$ cat src/rtl/node_link_queue.sv
// node_link_queue: node-side TX/RX buffering in front of the router core.
// TX: circular queue feeding a registered offer/ack handshake (IDLE/OFFER/RELEASE).
// RX: circular queue with first-word-fall-through read and sticky overflow.
// Optional: define NODE_LINK_QUEUE_STATS_EN to add tx_sent_cnt / rx_drop_cnt.
module node_link_queue #(
  parameter int unsigned TX_DEPTH = 4,
  parameter int unsigned RX_DEPTH = 4
) (
  input  logic                      Clk_R,
  input  logic                      Rst,
  input  logic                      node_wr_en,
  input  logic [28:0]               node_wr_data,
  output logic                      node_tx_full,
  output logic [$clog2(TX_DEPTH):0] node_tx_count,
  output logic [28:0]               Packet_From_Node,
  output logic                      Packet_From_Node_Valid,
  input  logic                      Core_Load_Ack,
  input  logic [23:0]               Packet_To_Node,
  input  logic                      Packet_To_Node_Valid,
  input  logic                      node_rd_en,
  output logic [23:0]               node_rd_data,
  output logic                      node_rx_empty,
  output logic                      rx_overflow
`ifdef NODE_LINK_QUEUE_STATS_EN
  ,
  output logic [15:0]               tx_sent_cnt,
  output logic [15:0]               rx_drop_cnt
`endif
);

  localparam int unsigned TX_AW = $clog2(TX_DEPTH);
  localparam int unsigned TX_CW = TX_AW + 1;
  localparam int unsigned RX_AW = $clog2(RX_DEPTH);
  localparam int unsigned RX_CW = RX_AW + 1;
  localparam logic [TX_CW-1:0] TX_FULL_CNT = TX_CW'(TX_DEPTH);
  localparam logic [RX_CW-1:0] RX_FULL_CNT = RX_CW'(RX_DEPTH);

  typedef enum logic [1:0] {TX_IDLE, TX_OFFER, TX_RELEASE} tx_state_e;

  tx_state_e        tx_state_q;
  logic [28:0]      tx_mem_q [TX_DEPTH];
  logic [TX_AW-1:0] tx_wr_ptr_q, tx_rd_ptr_q;
  logic [TX_CW-1:0] tx_count_q, tx_count_d;
  logic             tx_full_q;
  logic [28:0]      tx_pkt_q;
  logic             tx_valid_q;
  logic             tx_push, tx_pop;

  logic [23:0]      rx_mem_q [RX_DEPTH];
  logic [RX_AW-1:0] rx_wr_ptr_q, rx_rd_ptr_q;
  logic [RX_CW-1:0] rx_count_q, rx_count_d;
  logic             rx_empty_q;
  logic             rx_overflow_q;
  logic             rx_full, rx_push, rx_pop, rx_drop;

  // Queue handshakes and exact next occupancy for both paths
  always_comb begin
    tx_push    = node_wr_en && !tx_full_q;
    tx_pop     = (tx_state_q == TX_OFFER) && Core_Load_Ack;
    tx_count_d = tx_count_q + TX_CW'(tx_push) - TX_CW'(tx_pop);
    rx_full    = (rx_count_q == RX_FULL_CNT);
    rx_pop     = node_rd_en && !rx_empty_q;
    rx_push    = Packet_To_Node_Valid && (!rx_full || rx_pop);
    rx_drop    = Packet_To_Node_Valid && rx_full && !rx_pop;
    rx_count_d = rx_count_q + RX_CW'(rx_push) - RX_CW'(rx_pop);
  end

  // TX storage write (contents are don't-care until counted)
  always_ff @(posedge Clk_R) begin
    if (tx_push) tx_mem_q[tx_wr_ptr_q] <= node_wr_data;
  end

  // TX pointers, occupancy and offer FSM; the offered packet is frozen while in OFFER
  always_ff @(posedge Clk_R) begin
    if (Rst) begin
      tx_state_q  <= TX_IDLE;
      tx_wr_ptr_q <= '0;
      tx_rd_ptr_q <= '0;
      tx_count_q  <= '0;
      tx_full_q   <= 1'b0;
      tx_pkt_q    <= '0;
      tx_valid_q  <= 1'b0;
    end else begin
      if (tx_push) tx_wr_ptr_q <= tx_wr_ptr_q + TX_AW'(1);
      if (tx_pop)  tx_rd_ptr_q <= tx_rd_ptr_q + TX_AW'(1);
      tx_count_q <= tx_count_d;
      tx_full_q  <= (tx_count_d == TX_FULL_CNT);
      case (tx_state_q)
        TX_IDLE: begin
          // A push into an empty queue is offered straight from the write port
          if (tx_count_q != '0) begin
            tx_pkt_q   <= tx_mem_q[tx_rd_ptr_q];
            tx_valid_q <= 1'b1;
            tx_state_q <= TX_OFFER;
          end else if (tx_push) begin
            tx_pkt_q   <= node_wr_data;
            tx_valid_q <= 1'b1;
            tx_state_q <= TX_OFFER;
          end
        end
        TX_OFFER: begin
          if (Core_Load_Ack) begin
            tx_valid_q <= 1'b0;
            tx_state_q <= TX_RELEASE;
          end
        end
        TX_RELEASE: begin
          // Count already reflects the pop, so the read pointer names the new head
          if (tx_count_q != '0) begin
            tx_pkt_q   <= tx_mem_q[tx_rd_ptr_q];
            tx_valid_q <= 1'b1;
            tx_state_q <= TX_OFFER;
          end else begin
            tx_state_q <= TX_IDLE;
          end
        end
        default: begin
          tx_valid_q <= 1'b0;
          tx_state_q <= TX_IDLE;
        end
      endcase
    end
  end

  // RX storage write
  always_ff @(posedge Clk_R) begin
    if (rx_push) rx_mem_q[rx_wr_ptr_q] <= Packet_To_Node;
  end

  // RX pointers, occupancy, empty flag and sticky overflow
  always_ff @(posedge Clk_R) begin
    if (Rst) begin
      rx_wr_ptr_q   <= '0;
      rx_rd_ptr_q   <= '0;
      rx_count_q    <= '0;
      rx_empty_q    <= 1'b1;
      rx_overflow_q <= 1'b0;
    end else begin
      if (rx_push) rx_wr_ptr_q <= rx_wr_ptr_q + RX_AW'(1);
      if (rx_pop)  rx_rd_ptr_q <= rx_rd_ptr_q + RX_AW'(1);
      rx_count_q <= rx_count_d;
      rx_empty_q <= (rx_count_d == '0);
      if (rx_drop) rx_overflow_q <= 1'b1;
    end
  end

  assign node_tx_full           = tx_full_q;
  assign node_tx_count          = tx_count_q;
  assign Packet_From_Node       = tx_pkt_q;
  assign Packet_From_Node_Valid = tx_valid_q;
  assign node_rx_empty          = rx_empty_q;
  assign rx_overflow            = rx_overflow_q;
  // Head falls through from storage; forced to zero while empty so reset reads 0
  assign node_rd_data           = rx_empty_q ? 24'h0 : rx_mem_q[rx_rd_ptr_q];

`ifdef NODE_LINK_QUEUE_STATS_EN
  logic [15:0] tx_sent_q, rx_drop_q;

  // Saturating delivery and drop counters
  always_ff @(posedge Clk_R) begin
    if (Rst) begin
      tx_sent_q <= '0;
      rx_drop_q <= '0;
    end else begin
      if (tx_pop && (tx_sent_q != 16'hFFFF))  tx_sent_q <= tx_sent_q + 16'd1;
      if (rx_drop && (rx_drop_q != 16'hFFFF)) rx_drop_q <= rx_drop_q + 16'd1;
    end
  end

  assign tx_sent_cnt = tx_sent_q;
  assign rx_drop_cnt = rx_drop_q;
`endif

endmodule
$ cat config.mk
export PLATFORM = ihp-sg13g2
export DESIGN_NAME = node_link_queue
export DESIGN_NICKNAME = d
export VERILOG_FILES = /design/src/rtl/node_link_queue.sv
export SDC_FILE = /design/constraint.sdc
export NUM_CORES = 1
export LEC_CHECK = 0
export BUFFER_PORTS_ARGS = -buffer_cell sg13g2_buf_2
export CORE_UTILIZATION = 35
export DETAILED_ROUTE_END_ITERATION = 16
export REMOVE_ABC_BUFFERS = 1
export SLEW_MARGIN = 20
export SYNTH_ARGS = -nofsm -noshare
export SYNTH_HDL_FRONTEND = slang
export SYNTH_SLANG_ARGS = --single-unit
$ cat constraint.sdc
create_clock -name Clk_R -period 3.5 [get_ports Clk_R]
set_input_delay 0 -clock Clk_R [delete_from_list [all_inputs] [get_ports Clk_R]]
set_output_delay 0 -clock Clk_R [all_outputs]
set_load 0.005 [all_outputs]
* Word level (Yosys, flattened, before mapping)
Memory sizes are Yosys's and may differ from the RTL's. A register that Yosys moved wholly into a read port is not among the register bits. Index checks and enable logic that the tools add are counted.
Cells by class: eq/ne operators 7, add/sub/neg operators 8, reduce and logical (&&, ||, !) cells 18, mux-type cells 23
Operator list (number):
- two-way mux 29 bit | 3
- one-hot mux 29 bit (2 select lines) | 1
- two-way mux 24 bit | 1
- two-way mux 2 bit | 7
- two-way mux 1 bit | 9
- adder 2 x 1 -> 2 bit (second input constant) | 4
- adder 3 x 1 -> 3 bit | 2
- equality test 3 bit (second input constant) | 2
- logical AND 1 bit | 6
- one-hot mux 2 bit (3 select lines) | 1
- AND reduction 3 bit | 2
- subtractor 3 x 1 -> 3 bit | 2
- zero test 1 bit | 4
- != test 2 bit (second input constant) | 2
- zero test 3 bit | 1
- != test 3 bit (second input constant) | 1
- one-hot mux 1 bit (3 select lines) | 1
- nonzero test 3 bit | 1
- equality test 2 x 1 -> 1 bit (second input constant) | 1
- equality test 2 bit (second input constant) | 1
- zero test 2 bit | 1
- AND reduction 2 bit | 1
- nonzero test 2 bit | 1
- logical OR 1 bit | 1
Storage, ports and cells: memories 2, RAM bits 212, register bits after elaboration 49, input port bits 59, output and inout bits 60
Memories:
- tx_mem_q | words 4, width 29, read ports 1, clocked after memory_dff 1, write ports 1, line 41 | logic [28:0] tx_mem_q [TX_DEPTH];
- rx_mem_q | words 4, width 24, read ports 1, clocked after memory_dff 1, write ports 1, line 49 | logic [23:0] rx_mem_q [RX_DEPTH];

* Depth between registers and ports, before layout
Gate-level depths: netlist (run 1).
word-level depth 7, mapped depth 8, depth with buffers taken out 4

* Worst setup path after synthesis (run 1)
No wires, ideal clock.
kind reg2reg, start point reg rx_empty_q, in the netlist node_rx_empty, end point mem rx_mem_q[3][10], cell stages (with the launch flop) 9, library setup time 118 ps, path buffers 4, arrival time 1005 ps, required time 3382 ps, clock period less this slack 1122 ps, slack 2378 ps, cell sequence dfrbpq_1 buf_8 nand2b_2 nand3_1 buf_4 nand4_1 buf_8 buf_16 mux2_1
Between the ends: word-level cells in the longest chain between the ends 6
RTL lines:
- start, declared | line 52 | logic rx_empty_q;
- start signal, assigned | line 142 | rx_empty_q <= (rx_count_d == '0);
- zero test 1 bit | line 62 | rx_pop = node_rd_en && !rx_empty_q;
- logical AND 1 bit | line 62
- logical OR 1 bit | line 63 | rx_push = Packet_To_Node_Valid && (!rx_full || rx_pop);
- logical AND 1 bit | line 63
- two-way mux 1 bit | line 127 | if (rx_push) rx_mem_q[rx_wr_ptr_q] <= Packet_To_Node;
- two-way mux 1 bit (not written as such) | line 127
- end, declared | line 49
Every way passes these cells.

* Final worst setup path (run 1)
start point reg tx_full_q, in the netlist node_tx_full, end point reg tx_pkt_q[6], in the netlist Packet_From_Node[6]
Between the ends: word-level cells in the longest chain between the ends 4
RTL lines:
- start, declared | line 44 | logic tx_full_q;
- start signal, assigned | line 87 | tx_full_q <= (tx_count_d == TX_FULL_CNT);
- zero test 1 bit | line 58 | tx_push = node_wr_en && !tx_full_q;
- logical AND 1 bit | line 58
- != test 3 bit (no line)
- AND reduction 3 bit (no line)
- end signal, assigned | line 92 | tx_pkt_q <= tx_mem_q[tx_rd_ptr_q];
- end signal, assigned | line 96 | tx_pkt_q <= node_wr_data;
- end signal, assigned | line 110 | tx_pkt_q <= tx_mem_q[tx_rd_ptr_q];
- end, declared | line 45 | logic [28:0] tx_pkt_q;
Every way passes these cells. A chain may end at the register's enable or synchronous reset.

==> flow_metrics.py, run 1 <==
metrics = {
    "logic_synthesis": {
        "avgSynthCellArea_sq_um": 25.6,
        "synth_cells": 884,
        "synth-seq-area-share": 0.574,
        "synthDistinctLibCells": 34,
        "syn_area_sq_um": 22600,
        "ys_ff_latch": 265,
        "ys_warn_count": 1,
        "synth_ff_type": "dfrbpq_1",
    },
    "worst_setup_path": {
        "path_class": "flop to flop",
        "cp_slowest_cell": "o21ai_1",
        "cp.arrival_ps": 2030,
        "path_cells": "nand2b_1 > o21ai_1 > buf_1 > buf_1 > buf_1 > buf_1 > a21oi_1 > nor3_1",
        "start_kind": "flop",
        "crit_top_cell": "buf_1",
        "crit_fanout": 8,
        "slowest_delay_ps": 460,
        "end_kind": "flop",
        "required_ps": 3660,
    },
    "routing": {
        "drt_pass1_iterations": 4,
        "routed_wl_mm": 40.3,
        "routed-via-count": 7913,
        "drc": 0,
        "dr.first_iter.drc_count": 356,
        "viasPerCell": 5.73,
        "ant_nets": 0,
        "wl_per_cell_um": 29.2,
    },
    "pwr": {
        "p_leak_nw": 2400,
        "power_density_nw_per_um2": 369,
        "clkPwrFrac": 0.271,
        "power.internal_w": 0.00843,
        "seq_power_share": 0.559,
        "power.total_w": 0.0104,
        "switchingPower_w": 0.00197,
        "ir_drop_v": 0.00606,
        "swShare": 0.190,
        "p_comb_frac": 0.170,
    },
    "global_route": {
        "grt.overflow.total": 0,
        "grt_pass1_vias": 8723,
        "antenna_found_initial": 0,
        "grt.total_usage": 0.0628,
        "grt_pass1_wl_mm": 62.4,
        "grt_max_degree": 9,
    },
    "outcome": {
        "outcome": "complete, no violations",
    },
    "clock_tree": {
        "clockRootBuffer": "buf_8",
        "clock_path_buffers": 3,
        "cts_buffers": 43,
        "cts_tree": "done",
        "insertion_delay_ps": 310,
        "htreeDepth": 3,
        "cts.clk_slew.worst_paths_ps": 30,
        "cts_sinks": 265,
    },
    "floorplanning": {
        "rows": 66,
        "start_util": 0.357,
        "fp.dieArea_sq_um": 83700,
        "tapCellCount": 0,
        "io_pins": 119,
        "die_y_um": 289,
        "core_sq_um": 63300,
        "die_x_um": 289,
    },
    "timing": {
        "slew_violations": 0,
        "maxSlewHeadroom": 0.690,
        "fanout_violations": 0,
        "rsz0062_at_grt": "false",
        "setup_viol": 0,
        "min_period_ps": 1870,
        "min_period_over_period": 0.533,
        "tightestPinTransition_ps": 778,
        "final_hold_viol_count": 0,
        "finClkSkew_ps": 7.13,
        "max_freq_mhz": 536,
        "setup-tns-final_ps": 0,
    },
    "final_layout": {
        "layout.cells.non_filler": 1381,
        "multi_input_area_sq_um": 8530,
        "final-seq-area_sq_um": 13000,
        "fillers": 3582,
        "area_growth_pct": 24.6,
        "finalNetCount": 1434,
        "drive_gt1_frac": 0.127,
        "diodes": 0,
    },
    "place": {
        "portBuffers": 118,
        "gp_congestion": 0.506,
        "hpwl_mm": 29.9,
        "dp_cells": 1273,
    },
    "worst_hold_path": {
        "hold_path_class": "primary input to flop",
    },
    "run": {
        "cap_violations": 0,
    },
}
==> layout make-up <==
cell class / instances / share of cell area
Clock buffer: 50 / 0.0735
Timing Repair Buffer: 264 / 0.0939
Inverter: 8 / 0.00154
Clock inverter: 1 / 0.000193
Multi-Input combinational cell: 528 / 0.302
Tie cell: 265 / 0.0682
Sequential cell: 265 / 0.460
==> final timing paths <==
check                         end  cells past startpoint  slack (ps)                  from
min                tx_wr_ptr_q[0]                      4          50            node_wr_en
max reg2reg   Packet_From_Node[6]                      8        1630          node_tx_full
max           Packet_From_Node[6]                      8        1630          node_tx_full
min reg2reg  Packet_From_Node[12]                      2         280  Packet_From_Node[12]
==> stage by stage <==
step                hold WS, ps  utilization  setup slack (ps)  instance area, sq um
floorplan                  52.7            -              1290                 23500
global placement            186        0.398              1620                 25200
detailed placement          192        0.398              1630                 25200
CTS                        10.1        0.445              1590                 28200
global route               29.3        0.445              1420                 28200
finish                     49.3        0.445              1630                 28200
==> metal layers <==
metal   up-vias  wire [um]  GRT usage
Metal4        2        497   0.000562
Metal2     3590      21100      0.149
Metal1     4239          -          -
Metal3       82      18700      0.105
Metal5        -          3          0
==> flip-flops by register name, summed over array words and instances (netlist names), named ones only <==
register                flops
Packet_From_Node           29
Packet_From_Node_Valid      1
node_rx_empty               1
node_tx_count               3
node_tx_full                1
rx_count_q                  3
rx_mem_q                   96
rx_overflow                 1
rx_rd_ptr_q                 2
rx_wr_ptr_q                 2
tx_mem_q                  116
tx_rd_ptr_q                 2
tx_state_q                  2
tx_wr_ptr_q                 2
==> cells by family after synthesis <==
group                     count (synthesis)  synth area share
muxes                                   268             0.262
DFF                                     265             0.574
and+or+nand+nor                         177            0.0794
buffers and inverters                    90            0.0494
AOI/OAI and AO/OA                        74            0.0301
xor gates and xnor gates                  9           0.00577
other                                     1          0.000321
==> cell usage after synthesis, types with 18 or more instances <==
cell / count / area share
a21oi_1: 38 / 0.015
and4_1: 31 / 0.020
buf_1: 29 / 0.0093
buf_2: 27 / 0.011
dfrbpq_1: 265 / 0.57
mux2_1: 215 / 0.17
mux4_1: 53 / 0.089
nand3_1: 36 / 0.014
nor2_1: 18 / 0.0058
nor2b_1: 29 / 0.012
nor3_1: 31 / 0.012
o21ai_1: 34 / 0.014
==> worst max-delay path, delay by kind of cell (launching register included) <==
family / cells / cell delay, ps
buf+inv: 4 / 680
compound gates: 2 / 550
flops: 1 / 180
simple gates: 2 / 310
==> power by group through the flow <==
stage / clock (W) / combinational [W] / sequential, W
after CTS: 0.00285 / 0.00179 / 0.00583
after floorplan: 0 / 0.00122 / 0.00576
final: 0.00282 / 0.00177 / 0.00581
after detailed placement: 0 / 0.00173 / 0.00586
after global routing: 0.00297 / 0.00195 / 0.00590
after global placement: 0 / 0.00171 / 0.00583
==> layout by cell type, fill, tap and decap left out, drive strengths merged, types with 34 or more instances in the layout <==
master	instances
tiehi	265
dlygate4sd3	57
buf	257
dfrbpq	265
a21oi	38
nand3	36
mux4	53
nor3	34
mux2	215
o21ai	34
==> what timing repair did <==
| action | 4_1_cts | 5_1_grt |
|---|---|---|
| hold endpoints to repair | 223 | 0 |
| setup buffers | 0 | 0 |
| setup endpoints to repair | 0 | 0 |
| hold buffers | 57 | 0 |
| resized for setup | 0 | 0 |
No activity file was read; power rests on OpenSTA's default activity.
==> inputs of run 2 (changes only) <==
--- a/config.mk
+++ b/config.mk
@@ -5,6 +5,7 @@
 export SDC_FILE = /design/constraint.sdc
 export NUM_CORES = 1
 export LEC_CHECK = 0
+export ABC_AREA = 1
 export BUFFER_PORTS_ARGS = -buffer_cell sg13g2_buf_2
 export CORE_UTILIZATION = 35
 export DETAILED_ROUTE_END_ITERATION = 16
==> constraint.sdc (replaced) <==
create_clock -name Clk_R -period 1.5 [get_ports Clk_R]
set_input_delay 0 -clock Clk_R [delete_from_list [all_inputs] [get_ports Clk_R]]
set_output_delay 0 -clock Clk_R [all_outputs]
set_load 0.005 [all_outputs]
==> run 2 against run 1 <==
Sequential power rose by 140%; design area rose by 3.1%; combinational power rose to 2.6 times the previous value; total power rose by 140%; cell count rose by 44%; critical path type is now flop to output port; via count rose by 33%; utilization rose by 0.28 points; non-clock buffer count rose by 76; global-route usage rose by 0.23 points; routed wire length rose by 6.7%.
==> flow_metrics.py, run 2 <==
metrics = {
    "outcome": {
        "outcome": "complete, no violations",
    },
    "clock_tree": {
        "cts.clk_slew.worst_paths_ps": 30,
        "htreeDepth": 3,
        "insertion_delay_ps": 300,
        "cts_tree": "done",
        "cts_sinks": 265,
        "clock_path_buffers": 3,
        "cts_setup_buffers": 0,
        "cts_buffers": 43,
        "clockRootBuffer": "buf_8",
    },
    "place": {
        "gp_congestion": 0.488,
        "hpwl_mm": 33.2,
        "dp_cells": 1875,
        "portBuffers": 118,
        "dp_worst_setup_slack_ps": 170,
    },
    "worst_setup_path": {
        "reg2reg_setup_slack_ps": 200,
        "r2r_end": "Packet_From_Node[6]",
        "cp.arrival_ps": 1320,
        "start_kind": "flop",
        "crit_family": "buffers and inverters",
        "crit_fanout": 8,
        "required_ps": 1500,
        "path_buf_inv": 4,
        "path_class": "flop to output port",
        "r2r_start": "node_tx_count[1]",
        "worst-path-stages": 7,
        "r2r_cells": 9,
        "path_cells": "inv_2 > buf_1 > buf_1 > a21oi_1 > o21ai_1 > a21oi_1 > buf_2",
        "cp_slowest_cell": "dfrbpq_1",
        "end_kind": "output port",
        "crit_end": "node_rd_data[14]",
        "slowest_delay_ps": 210,
    },
    "final_layout": {
        "layout.cells.non_filler": 1984,
        "finish.utilization": 0.448,
        "fillers": 3895,
        "diodes": 0,
        "finalNetCount": 2037,
        "layout_common_cells": "o21ai_1, dfrbpq_1, tiehi",
        "final_common_cell": "o21ai_1",
        "drive_gt1_frac": 0.117,
        "regMostFlops": "tx_mem_q",
        "largest_reg_flops": 116,
        "area_growth_pct": 26.2,
    },
    "timing": {
        "finClkSkew_ps": 5.80,
        "maxSlewHeadroom": 0.911,
        "hold_slack_ps": 254,
        "slew_violations": 0,
        "min_period_ps": 1320,
        "tightestPinTransition_ps": 224,
        "rsz0062_at_grt": "false",
        "min_period_over_period": 0.881,
        "max_freq_mhz": 757,
        "final_hold_viol_count": 0,
        "layout_setup_ws_ps": 178,
        "fanout_violations": 0,
        "setup_viol": 0,
    },
    "routing": {
        "routed-via-count": 10500,
        "ant_nets": 0,
        "drt_pass1_iterations": 4,
        "drc": 0,
        "dr.first_iter.drc_count": 391,
        "routed_wl_mm": 43.0,
        "wl_per_cell_um": 21.7,
        "viasPerCell": 5.31,
    },
    "logic_synthesis": {
        "syn_area_sq_um": 23000,
        "synth_area_leaders": "dfrbpq_1, o21ai_1, nand2_1",
        "synth_common_cells": "o21ai_1, dfrbpq_1, nand2_1, a21oi_1, inv_1",
        "synth_ff_type": "dfrbpq_1",
        "ys_warn_count": 1,
        "yosys.area.top_type_share": 0.563,
        "synthDistinctLibCells": 26,
        "yosys.cell_count.top_type": "o21ai_1",
        "avgSynthCellArea_sq_um": 16.0,
        "synth-seq-area-share": 0.563,
        "yosysTopAreaCell": "dfrbpq_1",
        "synth_cells": 1437,
        "ys_ff_latch": 265,
    },
    "pwr": {
        "power.total_w": 0.0253,
        "p_comb_frac": 0.184,
        "swShare": 0.228,
        "p_leak_nw": 2410,
        "power.internal_w": 0.0196,
        "ir_drop_v": 0.0185,
        "seq_power_share": 0.557,
        "switchingPower_w": 0.00576,
        "clkPwrFrac": 0.259,
        "power_density_nw_per_um2": 871,
    },
    "floorplanning": {
        "io_pins": 119,
        "fp.dieArea_sq_um": 85000,
        "die_x_um": 292,
        "die_y_um": 292,
        "tapCellCount": 0,
        "rows": 67,
        "start_util": 0.355,
        "core_sq_um": 64900,
    },
    "global_route": {
        "grt_pass1_wl_mm": 67.3,
        "grt.total_usage": 0.0651,
        "grt_pass1_vias": 10700,
        "antenna_found_initial": 0,
        "grt.overflow.total": 0,
        "grt_max_degree": 9,
    },
    "worst_hold_path": {
        "hold_path_class": "primary input to flop",
    },
    "run": {
        "cap_violations": 0,
    },
}
[run 2: per-stage QoR]
| step | instance area, sq um | TNS, ps |
|---|---|---|
| 2_1_floorplan | 23600 | -61440 |
| 3_3_place_gp | 26100 | 0 |
| 3_5_place_dp | 26100 | 0 |
| 4_1_cts | 29100 | 0 |
| 5_1_grt | 29100 | 0 |
| 6_report | 29100 | 0 |
[run 2: cell families after synthesis]
group / Yosys count / share of synthesized area
xor gates and xnor gates: 3 / 0.00189
AOI/OAI and AO/OA: 496 / 0.198
buffers and inverters: 242 / 0.0904
DFF: 265 / 0.563
and+or+nand+nor: 430 / 0.146
other: 1 / 0.000315
[run 2: layout make-up]
| class | count | area (sq um) | share of cell area |
|---|---|---|---|
| clock buffer | 50 | 2070 | 0.0712 |
| clock inverter | 1 | 5.44 | 0.000187 |
| inverter | 134 | 744 | 0.0256 |
| multi-input combinational | 929 | 7970 | 0.274 |
| sequential | 265 | 13000 | 0.446 |
| tie | 265 | 1920 | 0.0661 |
| timing repair buffer | 340 | 3390 | 0.116 |
[run 2: metal layers]
layer / vias up / wire length [um] / global-route usage
Metal3: 112 / 19500 / 0.109
Metal1: 5765 / - / -
Metal2: 4664 / 23000 / 0.155
Metal4: 0 / 563 / 0.000452
Metal5: - / 0 / 0
[run 2: worst min path at each step]
stage | from | end | slack (ps) | depth (start not counted)
6_report | Rst | Packet_From_Node[0] | 250 | 3
3_3_place_gp | Rst | Packet_From_Node[23] | 210 | 2
3_5_place_dp | Rst | Packet_From_Node[0] | 200 | 2
5_1_grt | Rst | Packet_From_Node[20] | 240 | 3
4_1_cts | Rst | Packet_From_Node[20] | 230 | 3
2_1_floorplan | Rst | Packet_From_Node[0] | 50 | 1
[run 2: worst register-to-register path, stage by stage (launching register included)]
cell and delay (ps):
dfrbpq_1 200, nor3_1 170, inv_1 90, nor2_1 90, nand2b_1 100, buf_2 140, buf_1 180, a21oi_1 70
o21ai_1 60, a21oi_1 80
[run 2: repair_timing]
item / CTS / global route
endpoints found under the setup margin: 0 / 8
hold endpoints to repair: 221 / 0
resized for setup: 0 / 3
hold buffers: 58 / 0
[run 2: power by group through the flow]
stage	registers, W	logic, W	clock network [W]
after floorplan	0.0140	0.00279	0
after global placement	0.0141	0.00442	0
after detailed placement	0.0142	0.00455	0
after CTS	0.0141	0.00468	0.00669
after global routing	0.0143	0.00531	0.00696
final	0.0141	0.00466	0.00657
==> inputs of run 3 (changes only) <==
--- a/config.mk
+++ b/config.mk
@@ -5,10 +5,10 @@
 export SDC_FILE = /design/constraint.sdc
 export NUM_CORES = 1
 export LEC_CHECK = 0
-export ABC_AREA = 1
 export BUFFER_PORTS_ARGS = -buffer_cell sg13g2_buf_2
 export CORE_UTILIZATION = 35
 export DETAILED_ROUTE_END_ITERATION = 16
+export MAX_ROUTING_LAYER = Metal4
 export REMOVE_ABC_BUFFERS = 1
 export SLEW_MARGIN = 20
 export SYNTH_ARGS = -nofsm -noshare
==> run 3 against run 2 <==
Critical path depth shrank 1; clock skew grew 4.1 ps; routed wire length shrank 5.6%; count of clock-buffer cells in the layout is the same; first-iteration DRC count shrank 35%; utilization grew 0.63 points; cell count shrank 28%; register-to-register slack lost 70 ps; maximum frequency shrank 3.3%; setup slack lost 45 ps.
==> flow_metrics.py, run 3 (synthesized netlist as in run 1, its figures left out) <==
metrics = {
    "outcome": {
        "outcome": "complete, no violations",
    },
    "routing": {
        "drc": 0,
        "routed_wl_mm": 40.6,
        "ant_nets": 0,
        "drt_pass1_iterations": 4,
        "routed-via-count": 8041,
        "dr.first_iter.drc_count": 254,
        "viasPerCell": 5.67,
        "wl_per_cell_um": 28.6,
    },
    "clock_tree": {
        "cts.clk_slew.worst_paths_ps": 30,
        "cts_tree": "done",
        "cts_buffers": 43,
        "htreeDepth": 3,
        "clock_path_buffers": 3,
        "cts_sinks": 265,
        "clockRootBuffer": "buf_8",
        "insertion_delay_ps": 310,
    },
    "timing": {
        "finClkSkew_ps": 9.91,
        "fanout_violations": 0,
        "max_freq_mhz": 732,
        "min_period_over_period": 0.911,
        "rsz0062_at_grt": "false",
        "slew_violations": 0,
        "min_period_ps": 1370,
        "final_hold_viol_count": 0,
        "layout_setup_ws_ps": 134,
        "maxSlewHeadroom": 0.793,
        "setup-tns-final_ps": 0,
        "tightestPinTransition_ps": 518,
        "setup_viol": 0,
    },
    "place": {
        "placed_area_sq_um": 25700,
        "hpwl_mm": 30.4,
        "portBuffers": 118,
        "dp_cells": 1304,
        "dp_worst_setup_slack_ps": 41.3,
        "gp_congestion": 0.634,
    },
    "floorplanning": {
        "rows": 66,
        "tapCellCount": 0,
        "die_y_um": 289,
        "io_pins": 119,
        "die_x_um": 289,
        "fp.dieArea_sq_um": 83700,
        "start_util": 0.357,
        "core_sq_um": 63300,
    },
    "worst_setup_path": {
        "crit_path_start": "node_rx_empty",
        "cp.arrival_ps": 1550,
        "start_kind": "flop",
        "r2r_start": "node_rx_empty",
        "slowest_delay_ps": 440,
        "crit_fanout": 8,
        "crit_top_cell": "nand3_1",
        "cp_slowest_cell": "nand3_1",
        "end_kind": "flop",
        "required_ps": 1690,
        "path_class": "flop to flop",
        "path_cells": "nand2b_2 > nand3_1 > buf_1 > nand3_1 > buf_8 > mux2_1",
    },
    "final_layout": {
        "area_growth_pct": 27.1,
        "layout.cells.non_filler": 1419,
        "drive_gt1_frac": 0.152,
        "finalNetCount": 1472,
        "layout_common_cells": "dfrbpq_1, tiehi, mux2_1",
        "fin_area_sq_um": 28800,
        "largest_reg_flops": 116,
        "regMostFlops": "tx_mem_q",
        "diodes": 0,
    },
    "global_route": {
        "grt_max_degree": 9,
        "antenna_found_initial": 0,
        "grt_pass1_vias": 8939,
        "grt_pass1_wl_mm": 62.9,
        "grt.overflow.total": 0,
        "grt.total_usage": 0.0876,
    },
    "worst_hold_path": {
        "hold_path_class": "primary input to flop",
        "hp-start": "node_wr_en",
    },
    "run": {
        "cap_violations": 0,
    },
    "pwr": {
        "p_leak_nw": 2370,
        "power_density_nw_per_um2": 848,
        "ir_drop_v": 0.00744,
    },
}
-- run 3: cell types whose count changed in the layout (fill, tap and decap cells not counted), moves of 54 or more --
cell / change
o21ai_1: -295
nand2_1: -233
mux2_1: +215
inv_1: -120
a21oi_1: -117
nor2_1: -54
-- run 3: cell type report --
class | instances | area, sq um
clock buffers | 50 | 2070
tie cells | 265 | 1920
multi-input cells | 528 | 8530
repair buffers | 302 | 3220
inverters | 8 | 43.5
flip-flops and latches | 265 | 13000
fillers | 3558 | 34600
clock inverters | 1 | 5.44
-- run 3: metal layers --
| layer | global-route usage | wire, um | share of wire |
|---|---|---|---|
| Metal4 | 0 | 409 | 0.010 |
| Metal3 | 0.105 | 18500 | 0.46 |
| Metal2 | 0.153 | 21700 | 0.53 |
| Metal5 | - | 0 | 0 |
-- run 3: path summary, 6_finish.rpt --
check / endpoint / slack, ps / cells after the start
hold reg to reg: Packet_From_Node[18] / 280 / 2
setup reg to reg: rx_mem_q[1][5] / 130 / 6
setup / recovery: rx_mem_q[1][5] / 130 / 6
hold / removal: tx_wr_ptr_q[1] / 90 / 5
-- run 3: report_power, final --
part           internal, W  total (W)  switching (W)
Sequential          0.0127     0.0135       0.000815
Combinational      0.00265    0.00429        0.00164
Clock              0.00439    0.00659        0.00219
-- run 3: timing repair --
| item | 4_1_cts | 5_1_grt |
|---|---|---|
| hold endpoints to repair | 217 | 0 |
| gates resized for setup | 0 | 1 |
| setup buffers | 0 | 8 |
| setup endpoints to repair | 0 | 45 |
| hold buffers | 56 | 0 |
-- run 3: critical path: cells and delay by family (launching register included) --
| kind | cells | cell delay [ps] |
|---|---|---|
| simple gates | 3 | 610 |
| buf+inv | 2 | 340 |
| flops | 1 | 170 |
| mux | 1 | 140 |
-- run 3: per-stage QoR --
stage               utilization  hold slack, ps  power [W]
floorplan                     -            52.7     0.0163
global placement          0.406             219     0.0177
detailed placement        0.406             221     0.0178
CTS                       0.453            62.6     0.0246
global route              0.454            92.7     0.0254
finish                    0.454            88.9     0.0244
